<file path="config.mk">
export PLATFORM = ihp-sg13g2
export DESIGN_NAME = prbs_gen_chk_lfsr_step
export DESIGN_NICKNAME = d
export VERILOG_FILES = /design/src/rtl/prbs_gen_chk_pkg.sv /design/src/rtl/prbs_gen_chk_lfsr_step.sv
export SDC_FILE = /design/constraint.sdc
export NUM_CORES = 1
export LEC_CHECK = 0
export ABC_CLOCK_PERIOD_IN_PS = 3800
export BUFFER_PORTS_ARGS = -buffer_cell sg13g2_buf_2
export CORE_AREA = 18 18 81 84
export DETAILED_ROUTE_END_ITERATION = 10
export DIE_AREA = 0 0 99 102
export GPL_ROUTABILITY_DRIVEN = 0
export MAX_ROUTING_LAYER = Metal4
export PLACE_DENSITY_LB_ADDON = 0.1
export SYNTH_ARGS = -nofsm -noshare
export SYNTH_HDL_FRONTEND = slang
export SYNTH_SLANG_ARGS = --single-unit
</file>
<file path="constraint.sdc">
create_clock -name vclk -period 3.8
set_input_delay 0.76 -clock vclk [all_inputs]
set_output_delay 0.76 -clock vclk [all_outputs]
set_load 0.02 [all_outputs]
</file>
<file path="src/rtl/prbs_gen_chk_pkg.sv">
// Shared constants, encodings and helpers for the PRBS generator/checker.
package prbs_gen_chk_pkg;

  localparam int MAX_LEN = 31;

  // Polynomial select encodings
  typedef enum logic [1:0] {
    POLY_PRBS7  = 2'd0,
    POLY_PRBS15 = 2'd1,
    POLY_PRBS23 = 2'd2,
    POLY_PRBS31 = 2'd3
  } poly_e;

  // Checker state machine
  typedef enum logic [1:0] {
    HUNT   = 2'd0,
    VERIFY = 2'd1,
    LOCKED = 2'd2
  } chk_state_e;

  // Loaded instead of an all-zero seed, which would freeze the LFSR
  localparam logic [MAX_LEN-1:0] LOCKUP_GUARD = {MAX_LEN{1'b1}};

  // Register length N of the selected polynomial
  function automatic logic [4:0] poly_len(input logic [1:0] sel);
    case (sel)
      POLY_PRBS7:  poly_len = 5'd7;
      POLY_PRBS15: poly_len = 5'd15;
      POLY_PRBS23: poly_len = 5'd23;
      POLY_PRBS31: poly_len = 5'd31;
      default:     poly_len = 5'd7;
    endcase
  endfunction

  // Second feedback tap T of the selected polynomial
  function automatic logic [4:0] poly_tap(input logic [1:0] sel);
    case (sel)
      POLY_PRBS7:  poly_tap = 5'd6;
      POLY_PRBS15: poly_tap = 5'd14;
      POLY_PRBS23: poly_tap = 5'd18;
      POLY_PRBS31: poly_tap = 5'd28;
      default:     poly_tap = 5'd6;
    endcase
  endfunction

  // Mask selecting the low len bits of the LFSR state (len=31 wraps to all-ones)
  function automatic logic [MAX_LEN-1:0] len_mask(input logic [4:0] len);
    logic [MAX_LEN-1:0] one;
    one = {{(MAX_LEN-1){1'b0}}, 1'b1};
    len_mask = (one << len) - one;
  endfunction

  // Number of received words needed to fill an N-bit checker register
  function automatic logic [5:0] hunt_words(input logic [4:0] len, input int dw);
    hunt_words = 6'((int'(len) + dw - 1) / dw);
  endfunction

endpackage

</file>
<file path="src/rtl/prbs_gen_chk_lfsr_step.sv">
// Combinational DATA_W-bit advance of a Fibonacci LFSR; first bit lands in the word MSB.
module prbs_gen_chk_lfsr_step
  import prbs_gen_chk_pkg::*;
#(
  parameter int DATA_W = 8
) (
  input  logic [MAX_LEN-1:0] state,
  input  logic [1:0]         poly_sel,
  output logic [MAX_LEN-1:0] next_state,
  output logic [DATA_W-1:0]  word
);
  logic [4:0]         len_s;
  logic [4:0]         tap_s;
  logic [MAX_LEN-1:0] mask_s;

  assign len_s  = poly_len(poly_sel);
  assign tap_s  = poly_tap(poly_sel);
  assign mask_s = len_mask(len_s);

  // Run DATA_W single-bit steps; each new feedback bit is also the output bit
  always_comb begin
    logic [MAX_LEN-1:0] s;
    logic               nb;
    s    = state;
    nb   = 1'b0;
    word = '0;
    for (int i = 0; i < DATA_W; i++) begin
      nb   = s[len_s - 5'd1] ^ s[tap_s - 5'd1];
      s    = ((s << 1) | MAX_LEN'(nb)) & mask_s;
      word = (word << 1) | DATA_W'(nb);
    end
    next_state = s;
  end
endmodule

</file>
# ---- Word-level counts from Yosys, hierarchy flattened
# Index checks and enable logic that the tools add are counted.
dict set report totals {
  regBits 0
  latchBits 0
  ramBits 0
  rom_bits 0
  in_bits 33
  output_inout_bits 39
  n_memories 0
}
dict set report op_classes {
  add_sub_neg 3
  multipliers 0
  n_div 0
  order_cmp 2
  eq_ne 3
  n_shift 1
  muxes 34
  bitwise_logic 31
  reduce_logical 1
}
# op n
set ops {}
lappend ops {{$and 31x31->31} 8}
lappend ops {{$or 31x1->31} 8}
lappend ops {{$bmux 1 s5} 16}
lappend ops {{$pmux 5 s4} 2}
lappend ops {{$shl 1x5->31 const A} 1}
lappend ops {{$sub 31x1->31 const B} 1}
lappend ops {{$mux 1} 16}
lappend ops {{$lt 5x6->1 const B} 2}
lappend ops {{$sub 5x1->5 const B} 2}
lappend ops {{$or 8x1->8} 1}
lappend ops {{$xor 1x1->1} 8}
lappend ops {{$or 7x1->7} 1}
lappend ops {{$or 6x1->6} 1}
lappend ops {{$or 5x1->5} 1}
lappend ops {{$eq 2x2->1 const B} 2}
lappend ops {{$or 4x1->4} 1}
lappend ops {{$or 3x1->3} 1}
lappend ops {{$eq 2x1->1 const B} 1}
lappend ops {{$logic_not 2->1} 1}
lappend ops {{$or 2x1->2} 1}

# ---- Depth between registers and ports, before layout
# Gate-level depths: netlist of the first run.
dict set report depth {
  word_depth 43
  mapped_depth 6
  mapped_depth_nobuf 4
}

# ---- Least setup slack after synthesis of the first run
# Ideal clock, no wire load.
dict set report synth_path {
  path_kind {in2out}
  startpoint {in poly_sel[1]}
  endpoint {out word[1]}
  arrival_time_ps 1897
  required_time_ps 3040
  slack_ps 1143
  path_stages 6
  cell_sequence {buf_16 -> mux4_1 -> xor2_1 -> mux4_1 -> xor2_1 -> buf_1}
}
dict set report synth_via {
  elab_chain_cells 38
  word_cells_on_any_way 59
  classes_between {add/sub: 3; eq/ne: 3; shift: 1; mux: 30; bitwise: 21; reduce/logical: 1}
}
# item line
set synth_rtl {}
lappend synth_rtl {{start: declaration} prbs_gen_chk_lfsr_step.sv:8} ;# input logic [1:0] poly_sel,
lappend synth_rtl {{$eq 2x2->1 (tied with other cells)} {prbs_gen_chk_pkg.sv:26, prbs_gen_chk_pkg.sv:37}}
lappend synth_rtl {{$pmux 5 s4, on equally long branches} {prbs_gen_chk_pkg.sv:26, prbs_gen_chk_pkg.sv:37}}
lappend synth_rtl {{$sub 5x1->5} prbs_gen_chk_lfsr_step.sv:28} ;# nb = s[len_s - 5'd1] ^ s[tap_s - 5'd1];
lappend synth_rtl {{$bmux 1 s5} prbs_gen_chk_lfsr_step.sv:28}
lappend synth_rtl {{$mux 1 (not written as such)} prbs_gen_chk_lfsr_step.sv:28}
lappend synth_rtl {{$xor 1x1->1} prbs_gen_chk_lfsr_step.sv:28}
lappend synth_rtl {{$or 31x1->31} prbs_gen_chk_lfsr_step.sv:29} ;# s = ((s << 1) | MAX_LEN'(nb)) & mask_s;
lappend synth_rtl {{$and 31x31->31} prbs_gen_chk_lfsr_step.sv:29}
lappend synth_rtl {{[... 22 more ...]} n/a}
lappend synth_rtl {{$xor 1x1->1} prbs_gen_chk_lfsr_step.sv:28}
lappend synth_rtl {{$or 31x1->31} prbs_gen_chk_lfsr_step.sv:29}
lappend synth_rtl {{$and 31x31->31} prbs_gen_chk_lfsr_step.sv:29}
lappend synth_rtl {{$bmux 1 s5} prbs_gen_chk_lfsr_step.sv:28}
lappend synth_rtl {{$mux 1 (not written as such)} prbs_gen_chk_lfsr_step.sv:28}
lappend synth_rtl {{$xor 1x1->1 (*)} prbs_gen_chk_lfsr_step.sv:28}
lappend synth_rtl {{$or 7x1->7 (*)} prbs_gen_chk_lfsr_step.sv:30} ;# word = (word << 1) | DATA_W'(nb);
lappend synth_rtl {{$or 8x1->8 (*)} prbs_gen_chk_lfsr_step.sv:30}
lappend synth_rtl {{end: declaration} prbs_gen_chk_lfsr_step.sv:10} ;# output logic [DATA_W-1:0] word
# Mark *: on every way between the ends. The rest lies on a longest branch, timed or not. The select of a mux whose other input is x is not followed.

# ---- Worst setup path after layout of the first run
# Ends and elaborated chain as after synthesis.

==> flow_metrics.py, run 1 <==
metrics = {
    "timing": {
        "slew_headroom_pct": 88.96,
        "setup_viol": 0,
        "period_needed_ns": 2.741,
        "layout_setup_ws_ns": 1.059,
        "fin_crit_sh_pct": 72.12,
        "hold_violations": 0,
        "setup_tns_ns": 0,
        "drv_slew": 0,
        "max_freq_mhz": 364.9,
        "tightest_slew_ns": 0.2767,
        "rsz0062_at_grt": "false",
        "drv_fanout": 0,
    },
    "pwr": {
        "p_sw_share_pct": 51.94,
        "power_density_nw_per_um2": 76.13,
        "p_int_mw": 0.06292,
        "pwr-share-seq_pct": 0,
        "maxPowerGroup": "combinational cells",
        "power.switching_mw": 0.06815,
        "leakage_nw": 152.3,
        "combinationalPowerShare_pct": 99.9,
        "pg_comb_mw": 0.131,
        "seq-power_mw": 0,
        "ir_drop_mv": 0.2303,
    },
    "routing": {
        "drc": 0,
        "vias": 728,
        "avgViaCountPerCell": 5.275,
        "routedWlPerCell_um": 29.91,
        "postRouteWirelength_mm": 4.127,
        "antenna_left": 0,
        "first_pass_iters": 4,
        "drtIter0Drc": 45,
    },
    "finish": {
        "final_cells": 138,
        "seq_area_um2": 0,
        "seq_cell_count": 0,
        "nNetsFinal": 173,
        "area_growth_pct": 46.38,
        "n_fill_cell": 267,
        "nClkBuffers": 0,
        "most-common-layout-cells": "buf_2 (72), and2_1 (25), mux4_1 (14), xor2_1 (6), buf_1 (6)",
        "drive_above_1_share_pct": 52.17,
        "final_common_cell": "buf_2",
        "design_area_um2": 1724,
        "antenna_cells": 0,
    },
    "setup_path": {
        "crit_path_end_kind": "output port",
        "crit_arrival_ns": 1.98,
        "critPathRequiredTime_ns": 3.04,
        "cp-start-kind": "primary input",
        "worstSetupPathType": "primary input to output port",
        "cp_max_fo": 7,
    },
    "global_routing": {
        "grt_util_all_layers_pct": 7.257,
        "grt_pass1_wl_mm": 5.882,
        "antenna_found_initial": 0,
        "grt_max_degree": 9,
        "grt_overflow_total": 0,
        "grt_pass1_vias": 815,
    },
    "flow_run": {
        "cap_violations": 0,
    },
    "floorplanning": {
        "ios": 72,
        "die_h_um": 102,
        "tapCellCount": 0,
        "die_x_um": 99,
        "fp-row-count": 17,
        "core_area_um2": 4010,
        "dieArea_um2": 10100,
        "initial_core_util_pct": 29.37,
    },
    "place": {
        "hpwl_mm": 3.715,
        "dp_cells": 138,
        "dp_slack_ns": 1.050,
        "io_buffer_count": 72,
        "place_area_um2": 1724,
    },
    "cts": {
        "postCtsSetupBuffers": 0,
        "ctsResizeCount": 0,
        "hold_buffers": 0,
    },
    "logic_synthesis": {
        "synth_cell_type_count": 17,
        "synthesis.instances": 74,
        "avgSynthCellArea_um2": 15.91,
        "ys_warn_count": 1,
        "syn-cell-area_um2": 1178,
        "ys_seq_area_share_pct": 0,
        "syn-num-nets": 107,
    },
    "hold_path": {
        "min_path_type": "primary input to output port",
        "hold_depth": 3,
    },
    "outcome": {
        "outcome": "completed",
    },
}
## layer usage
layer	vias to the layer above	global-route usage, %	routed length (um)
Metal3	4	8.510	1891
Metal2	321	12.93	2225
Metal1	403	-	-
Metal4	0	0	9
Metal5	-	-	0
## cells in the mapped netlist
library cell | count | share of area, %
mux4_1 | 14 | 45
nand4_1 | 2 | 1.8
buf_2 | 2 | 1.5
xor2_1 | 6 | 7.4
nand3_1 | 1 | 0.77
a22oi_1 | 1 | 0.92
or2_1 | 2 | 1.5
xnor2_1 | 2 | 2.5
buf_4 | 1 | 1.2
buf_1 | 10 | 6.2
nand2b_1 | 1 | 0.77
or3_1 | 1 | 1.1
buf_16 | 1 | 3.9
mux2_1 | 3 | 4.6
inv_1 | 1 | 0.46
and2_1 | 25 | 19
nor2b_1 | 1 | 0.77
## layout make-up
class	count	area (um^2)	area share [%]
Multi-Input combinational cell	59	1022	59.26
Timing Repair Buffer	78	696.7	40.42
Inverter	1	5.443	0.3158
## critical path, stage by stage
cell and delay (ns):
buf_2 0.09, buf_1 0.19, mux4_1 0.30, xor2_1 0.19, mux4_1 0.22, xor2_1 0.12, buf_2 0.12
## power by group through the flow
stage / logic, mW / clock network (mW) / registers, mW
after floorplan: 0.0846 / 0 / 0
after global placement: 0.133 / 0 / 0
after detailed placement: 0.133 / 0 / 0
after CTS: 0.134 / 0 / 0
after global routing: 0.141 / 0 / 0
## metrics by stage
step	power [mW]	util [%]	hold WS, ns
after floorplan	0.08462	-	1.616
after global placement	0.1328	42.99	1.738
after detailed placement	0.1333	42.99	1.739
after CTS	0.1336	42.99	1.740
after global routing	0.1407	42.99	1.750
final	0.1312	42.99	1.737
## path summary, 6_finish.rpt
| check | start | endpoint | slack, ns |
|---|---|---|---|
| max | poly_sel[1] | word[1] | 1.06 |
| min | state[18] | next_state[26] | 1.74 |
## cells by family after synthesis
| logic type | count (synthesis) | synth area share (%) |
|---|---|---|
| xor+xnor | 8 | 9.862 |
| simple gates | 33 | 26.04 |
| compound gates | 1 | 0.9213 |
| mux | 17 | 49.92 |
| buf+inv | 15 | 13.25 |
Power figures use the tool's default switching activity.
==> run 2: changes to the inputs <==
--- a/config.mk
+++ b/config.mk
@@ -5,7 +5,7 @@
 export SDC_FILE = /design/constraint.sdc
 export NUM_CORES = 1
 export LEC_CHECK = 0
-export ABC_CLOCK_PERIOD_IN_PS = 3800
+export ABC_CLOCK_PERIOD_IN_PS = 2300
 export BUFFER_PORTS_ARGS = -buffer_cell sg13g2_buf_2
 export CORE_AREA = 18 18 81 84
 export DETAILED_ROUTE_END_ITERATION = 10
==> constraint.sdc (replaced) <==
create_clock -name vclk -period 2.3
set_input_delay 0.46 -clock vclk [all_inputs]
set_output_delay 0.46 -clock vclk [all_outputs]
set_load 0.02 [all_outputs]
==> run 2 against run 1 <==
Net effect: global-route usage increased by 0.14 points; count of clock-buffer cells in the layout unchanged; die area is the same; core utilization rose by 0.18 points; critical path depth unchanged; setup slack got worse by 0.78 ns; non-clock buffer count increased by 1; combinational power is 66% higher; flip-flop and latch count is the same; power up 66%; largest cell class unchanged.
==> flow_metrics.py, run 2 (synthesis results as in run 1) <==
metrics = {
    "floorplanning": {
        "tapCellCount": 0,
        "ios": 72,
        "core_area_um2": 4010,
        "die_x_um": 99,
        "dieArea_um2": 10100,
        "die_h_um": 102,
        "initial_core_util_pct": 29.37,
        "fp-row-count": 17,
    },
    "setup_path": {
        "cp_max_fo": 7,
        "crit_arrival_ns": 1.56,
        "crit_path_end_kind": "output port",
        "worstSetupPathType": "primary input to output port",
        "cp-startpoint": "poly_sel[1]",
        "cp-start-kind": "primary input",
        "critPathRequiredTime_ns": 1.84,
    },
    "timing": {
        "layout_setup_ws_ns": 0.2797,
        "drv_slew": 0,
        "hold_violations": 0,
        "slew_headroom_pct": 88.93,
        "fin_crit_sh_pct": 87.84,
        "max_freq_mhz": 495.0,
        "drv_fanout": 0,
        "rsz0062_at_grt": "false",
        "tightest_slew_ns": 0.2775,
        "setup_tns_ns": 0,
        "setup_viol": 0,
        "period_needed_ns": 2.020,
    },
    "global_routing": {
        "grt_pass1_wl_mm": 6.048,
        "grt_util_all_layers_pct": 7.401,
        "antenna_found_initial": 0,
        "grt_max_degree": 9,
        "grt_overflow_total": 0,
        "grt_pass1_vias": 831,
    },
    "finish": {
        "antenna_cells": 0,
        "area_growth_pct": 47.00,
        "seq_cell_count": 0,
        "multi_input_area_um2": 1022,
        "nNetsFinal": 174,
        "nClkBuffers": 0,
        "n_fill_cell": 273,
        "seq_area_um2": 0,
        "most-common-layout-cells": "buf_2 (72), and2_1 (25), mux4_1 (14), buf_1 (7), xor2_1 (6)",
        "drive_above_1_share_pct": 51.80,
        "final_common_cell": "buf_2",
    },
    "cts": {
        "ctsResizeCount": 0,
        "hold_buffers": 0,
        "postCtsSetupBuffers": 0,
    },
    "pwr": {
        "power.switching_mw": 0.1135,
        "p_int_mw": 0.1042,
        "pwr-share-seq_pct": 0,
        "combinationalPowerShare_pct": 99.9,
        "power_density_nw_per_um2": 125.9,
        "p_sw_share_pct": 52.12,
        "pg_comb_mw": 0.218,
        "maxPowerGroup": "combinational cells",
        "ir_drop_mv": 0.8974,
        "leakage_nw": 151.2,
        "seq-power_mw": 0,
    },
    "routing": {
        "postRouteWirelength_mm": 4.177,
        "antenna_left": 0,
        "drtIter0Drc": 22,
        "routedWlPerCell_um": 30.05,
        "vias": 720,
        "drc": 0,
        "avgViaCountPerCell": 5.180,
        "first_pass_iters": 3,
    },
    "place": {
        "hpwl_mm": 3.752,
        "dp_slack_ns": 0.2737,
        "io_buffer_count": 72,
    },
    "flow_run": {
        "cap_violations": 0,
    },
    "hold_path": {
        "worstHoldStart": "state[18]",
        "min_path_type": "primary input to output port",
    },
    "outcome": {
        "outcome": "completed",
    },
}
## run 2: cell types whose count changed in the layout (fill, tap and decap cells not counted)
cell / delta
buf_1: +1
## run 2: power groups by stage
stage / clock (mW) / sequential (mW) / combinational, mW
detailed placement: 0 / 0 / 0.221
CTS: 0 / 0 / 0.221
global placement: 0 / 0 / 0.220
global route: 0 / 0 / 0.233
floorplan: 0 / 0 / 0.140
## run 2: worst paths after layout
path / endpoint / slack (ns) / depth (start not counted)
max: word[1] / 0.28 / 7
min: next_state[26] / 1.14 / 3
## run 2: area by class of cell
type                            count  area share [%]
Multi-Input combinational cell     59           59.01
Timing Repair Buffer               79           40.67
Inverter                            1          0.3145
## run 2: stage by stage
step                      utilization (%)  power (mW)  hold slack [ns]  area, um^2  cells
after CTS                           43.17      0.2214            1.138        1731    139
final                               43.17      0.2178            1.135        1731    139
after floorplan                         -      0.1398            1.016        1178     74
after detailed placement            43.17      0.2208            1.138        1731    139
after global placement              43.17      0.2196            1.137        1731    139
after global routing                43.17      0.2330            1.147        1731    139
## run 2: routing by layer
| layer | up-vias | routed length, um | global-route usage [%] |
|---|---|---|---|
| Metal3 | 0 | 1955 | 8.844 |
| Metal1 | 405 | - | - |
| Metal5 | - | 0 | - |
| Metal4 | 0 | 0 | 0 |
| Metal2 | 315 | 2222 | 12.98 |
## run 2: critical path, cell delays in order
cell and delay [ns]:
buf_2 0.11, buf_1 0.17, mux4_1 0.17, xor2_1 0.18, mux4_1 0.22, xor2_1 0.12, buf_2 0.12
==> run 3: changes to the inputs <==
--- a/config.mk
+++ b/config.mk
@@ -7,12 +7,13 @@
 export LEC_CHECK = 0
 export ABC_CLOCK_PERIOD_IN_PS = 2300
 export BUFFER_PORTS_ARGS = -buffer_cell sg13g2_buf_2
-export CORE_AREA = 18 18 81 84
+export CELL_PAD_IN_SITES_DETAIL_PLACEMENT = 0
+export CELL_PAD_IN_SITES_GLOBAL_PLACEMENT = 1
+export CORE_UTILIZATION = 26
 export DETAILED_ROUTE_END_ITERATION = 10
-export DIE_AREA = 0 0 99 102
 export GPL_ROUTABILITY_DRIVEN = 0
 export MAX_ROUTING_LAYER = Metal4
-export PLACE_DENSITY_LB_ADDON = 0.1
+export PLACE_DENSITY_LB_ADDON = 0.05
 export SYNTH_ARGS = -nofsm -noshare
 export SYNTH_HDL_FRONTEND = slang
 export SYNTH_SLANG_ARGS = --single-unit
==> run 3 against run 2 <==
Net effect: non-clock buffer count stayed put; critical path depth stayed put; cell area is 0.10% higher; core utilization is 2.8 points lower; setup slack worse by 0.013 ns; first-iteration DRC count is 18% lower; power is 0.32% higher; cell count stayed put; maximum frequency is 0.63% lower; sequential share of layout area stayed put; routed wire length is 1.1% higher; worst hold slack better by 0.0037 ns; largest cell class unchanged.
==> flow_metrics.py, run 3 (synthesis results as in run 1) <==
metrics = {
    "outcome": {
        "outcome": "completed",
    },
    "routing": {
        "drc": 0,
        "avgViaCountPerCell": 5.194,
        "antenna_left": 0,
        "vias": 722,
        "postRouteWirelength_mm": 4.225,
        "routedWlPerCell_um": 30.40,
        "drtIter0Drc": 18,
        "first_pass_iters": 4,
    },
    "timing": {
        "max_freq_mhz": 491.9,
        "drv_fanout": 0,
        "fin_crit_sh_pct": 88.39,
        "setup_tns_ns": 0,
        "drv_slew": 0,
        "hold_violations": 0,
        "rsz0062_at_grt": "false",
        "slew_headroom_pct": 90.97,
        "period_needed_ns": 2.033,
        "setup_viol": 0,
        "tightest_slew_ns": 0.2265,
    },
    "setup_path": {
        "cp_max_fo": 8,
        "crit_end": "word[1]",
        "critPathRequiredTime_ns": 1.84,
        "crit_arrival_ns": 1.57,
        "cp-start-kind": "primary input",
        "cp-startpoint": "poly_sel[1]",
        "crit_path_end_kind": "output port",
        "worstSetupPathType": "primary input to output port",
    },
    "floorplanning": {
        "dieArea_um2": 10470,
        "ios": 72,
        "fp-row-count": 17,
        "die_h_um": 102.3,
        "tapCellCount": 0,
        "initial_core_util_pct": 27.47,
        "core_area_um2": 4287,
        "die_x_um": 102.3,
    },
    "pwr": {
        "pwr-share-seq_pct": 0,
        "leakage_nw": 167.9,
        "maxPowerGroup": "combinational cells",
        "seq-power_mw": 0,
        "p_int_mw": 0.1042,
        "combinationalPowerShare_pct": 99.9,
        "pg_comb_mw": 0.218,
        "ir_drop_mv": 0.6850,
        "power_mw": 0.2185,
        "power.switching_mw": 0.1142,
        "p_sw_share_pct": 52.25,
        "power_density_nw_per_um2": 126.1,
    },
    "finish": {
        "nClkBuffers": 0,
        "seq_area_um2": 0,
        "design_area_um2": 1733,
        "area_growth_pct": 47.15,
        "most-common-layout-cells": "buf_2 (73), and2_1 (25), mux4_1 (14), xor2_1 (6), buf_1 (6)",
        "seq_cell_count": 0,
        "multi_input_area_um2": 1022,
        "nNetsFinal": 174,
        "antenna_cells": 0,
        "drive_above_1_share_pct": 52.52,
        "final_common_cell": "buf_2",
        "n_fill_cell": 295,
    },
    "place": {
        "io_buffer_count": 72,
        "hpwl_mm": 3.789,
        "place_area_um2": 1733,
    },
    "cts": {
        "hold_buffers": 0,
        "ctsResizeCount": 0,
        "postCtsSetupBuffers": 0,
    },
    "global_routing": {
        "grt_pass1_vias": 827,
        "antenna_found_initial": 0,
        "grt_max_degree": 9,
        "grt_pass1_wl_mm": 6.336,
        "grt_util_all_layers_pct": 7.571,
        "grt_overflow_total": 0,
    },
    "flow_run": {
        "cap_violations": 0,
    },
    "hold_path": {
        "min_path_type": "primary input to output port",
        "worstHoldStart": "state[19]",
    },
}
==> run 3: through the flow <==
step	utilization (%)	hold slack [ns]	cells	worst slack (ns)
finish	40.41	1.139	139	0.2670
global route	40.41	1.150	139	0.1861
global placement	40.41	1.140	139	0.3110
floorplan	-	1.016	74	0.2428
detailed placement	40.41	1.142	139	0.2683
CTS	40.41	1.143	139	0.2635
==> run 3: how the worst min path moves through the flow <==
stage	end	depth (start not counted)	slack [ns]
2_1_floorplan	next_state[10]	1	1.02
3_3_place_gp	next_state[27]	3	1.14
3_5_place_dp	next_state[26]	3	1.14
4_1_cts	next_state[26]	3	1.14
5_1_grt	next_state[26]	3	1.15
6_report	next_state[27]	3	1.14
==> run 3: critical path: stages <==
cell	delay, ns
buf_2	0.12
buf_2	0.17
mux4_1	0.16
xor2_1	0.18
mux4_1	0.22
xor2_1	0.13
buf_2	0.13
==> run 3: metal layers <==
metal	global-route usage (%)	routed length (um)
Metal2	14.21	2287
Metal3	8.256	1902
Metal4	0	34
Metal5	-	0
==> run 3: power by group through the flow <==
| stage | Clock (mW) | Sequential (mW) | Combinational [mW] |
|---|---|---|---|
| after floorplan | 0 | 0 | 0.140 |
| after global placement | 0 | 0 | 0.221 |
| after detailed placement | 0 | 0 | 0.222 |
| after CTS | 0 | 0 | 0.222 |
| after global routing | 0 | 0 | 0.235 |
==> run 3: area by class of cell <==
type	instances	area share, %
inverter	1	0.3141
timing repair buffer	79	40.73
multi-input combinational	59	58.95
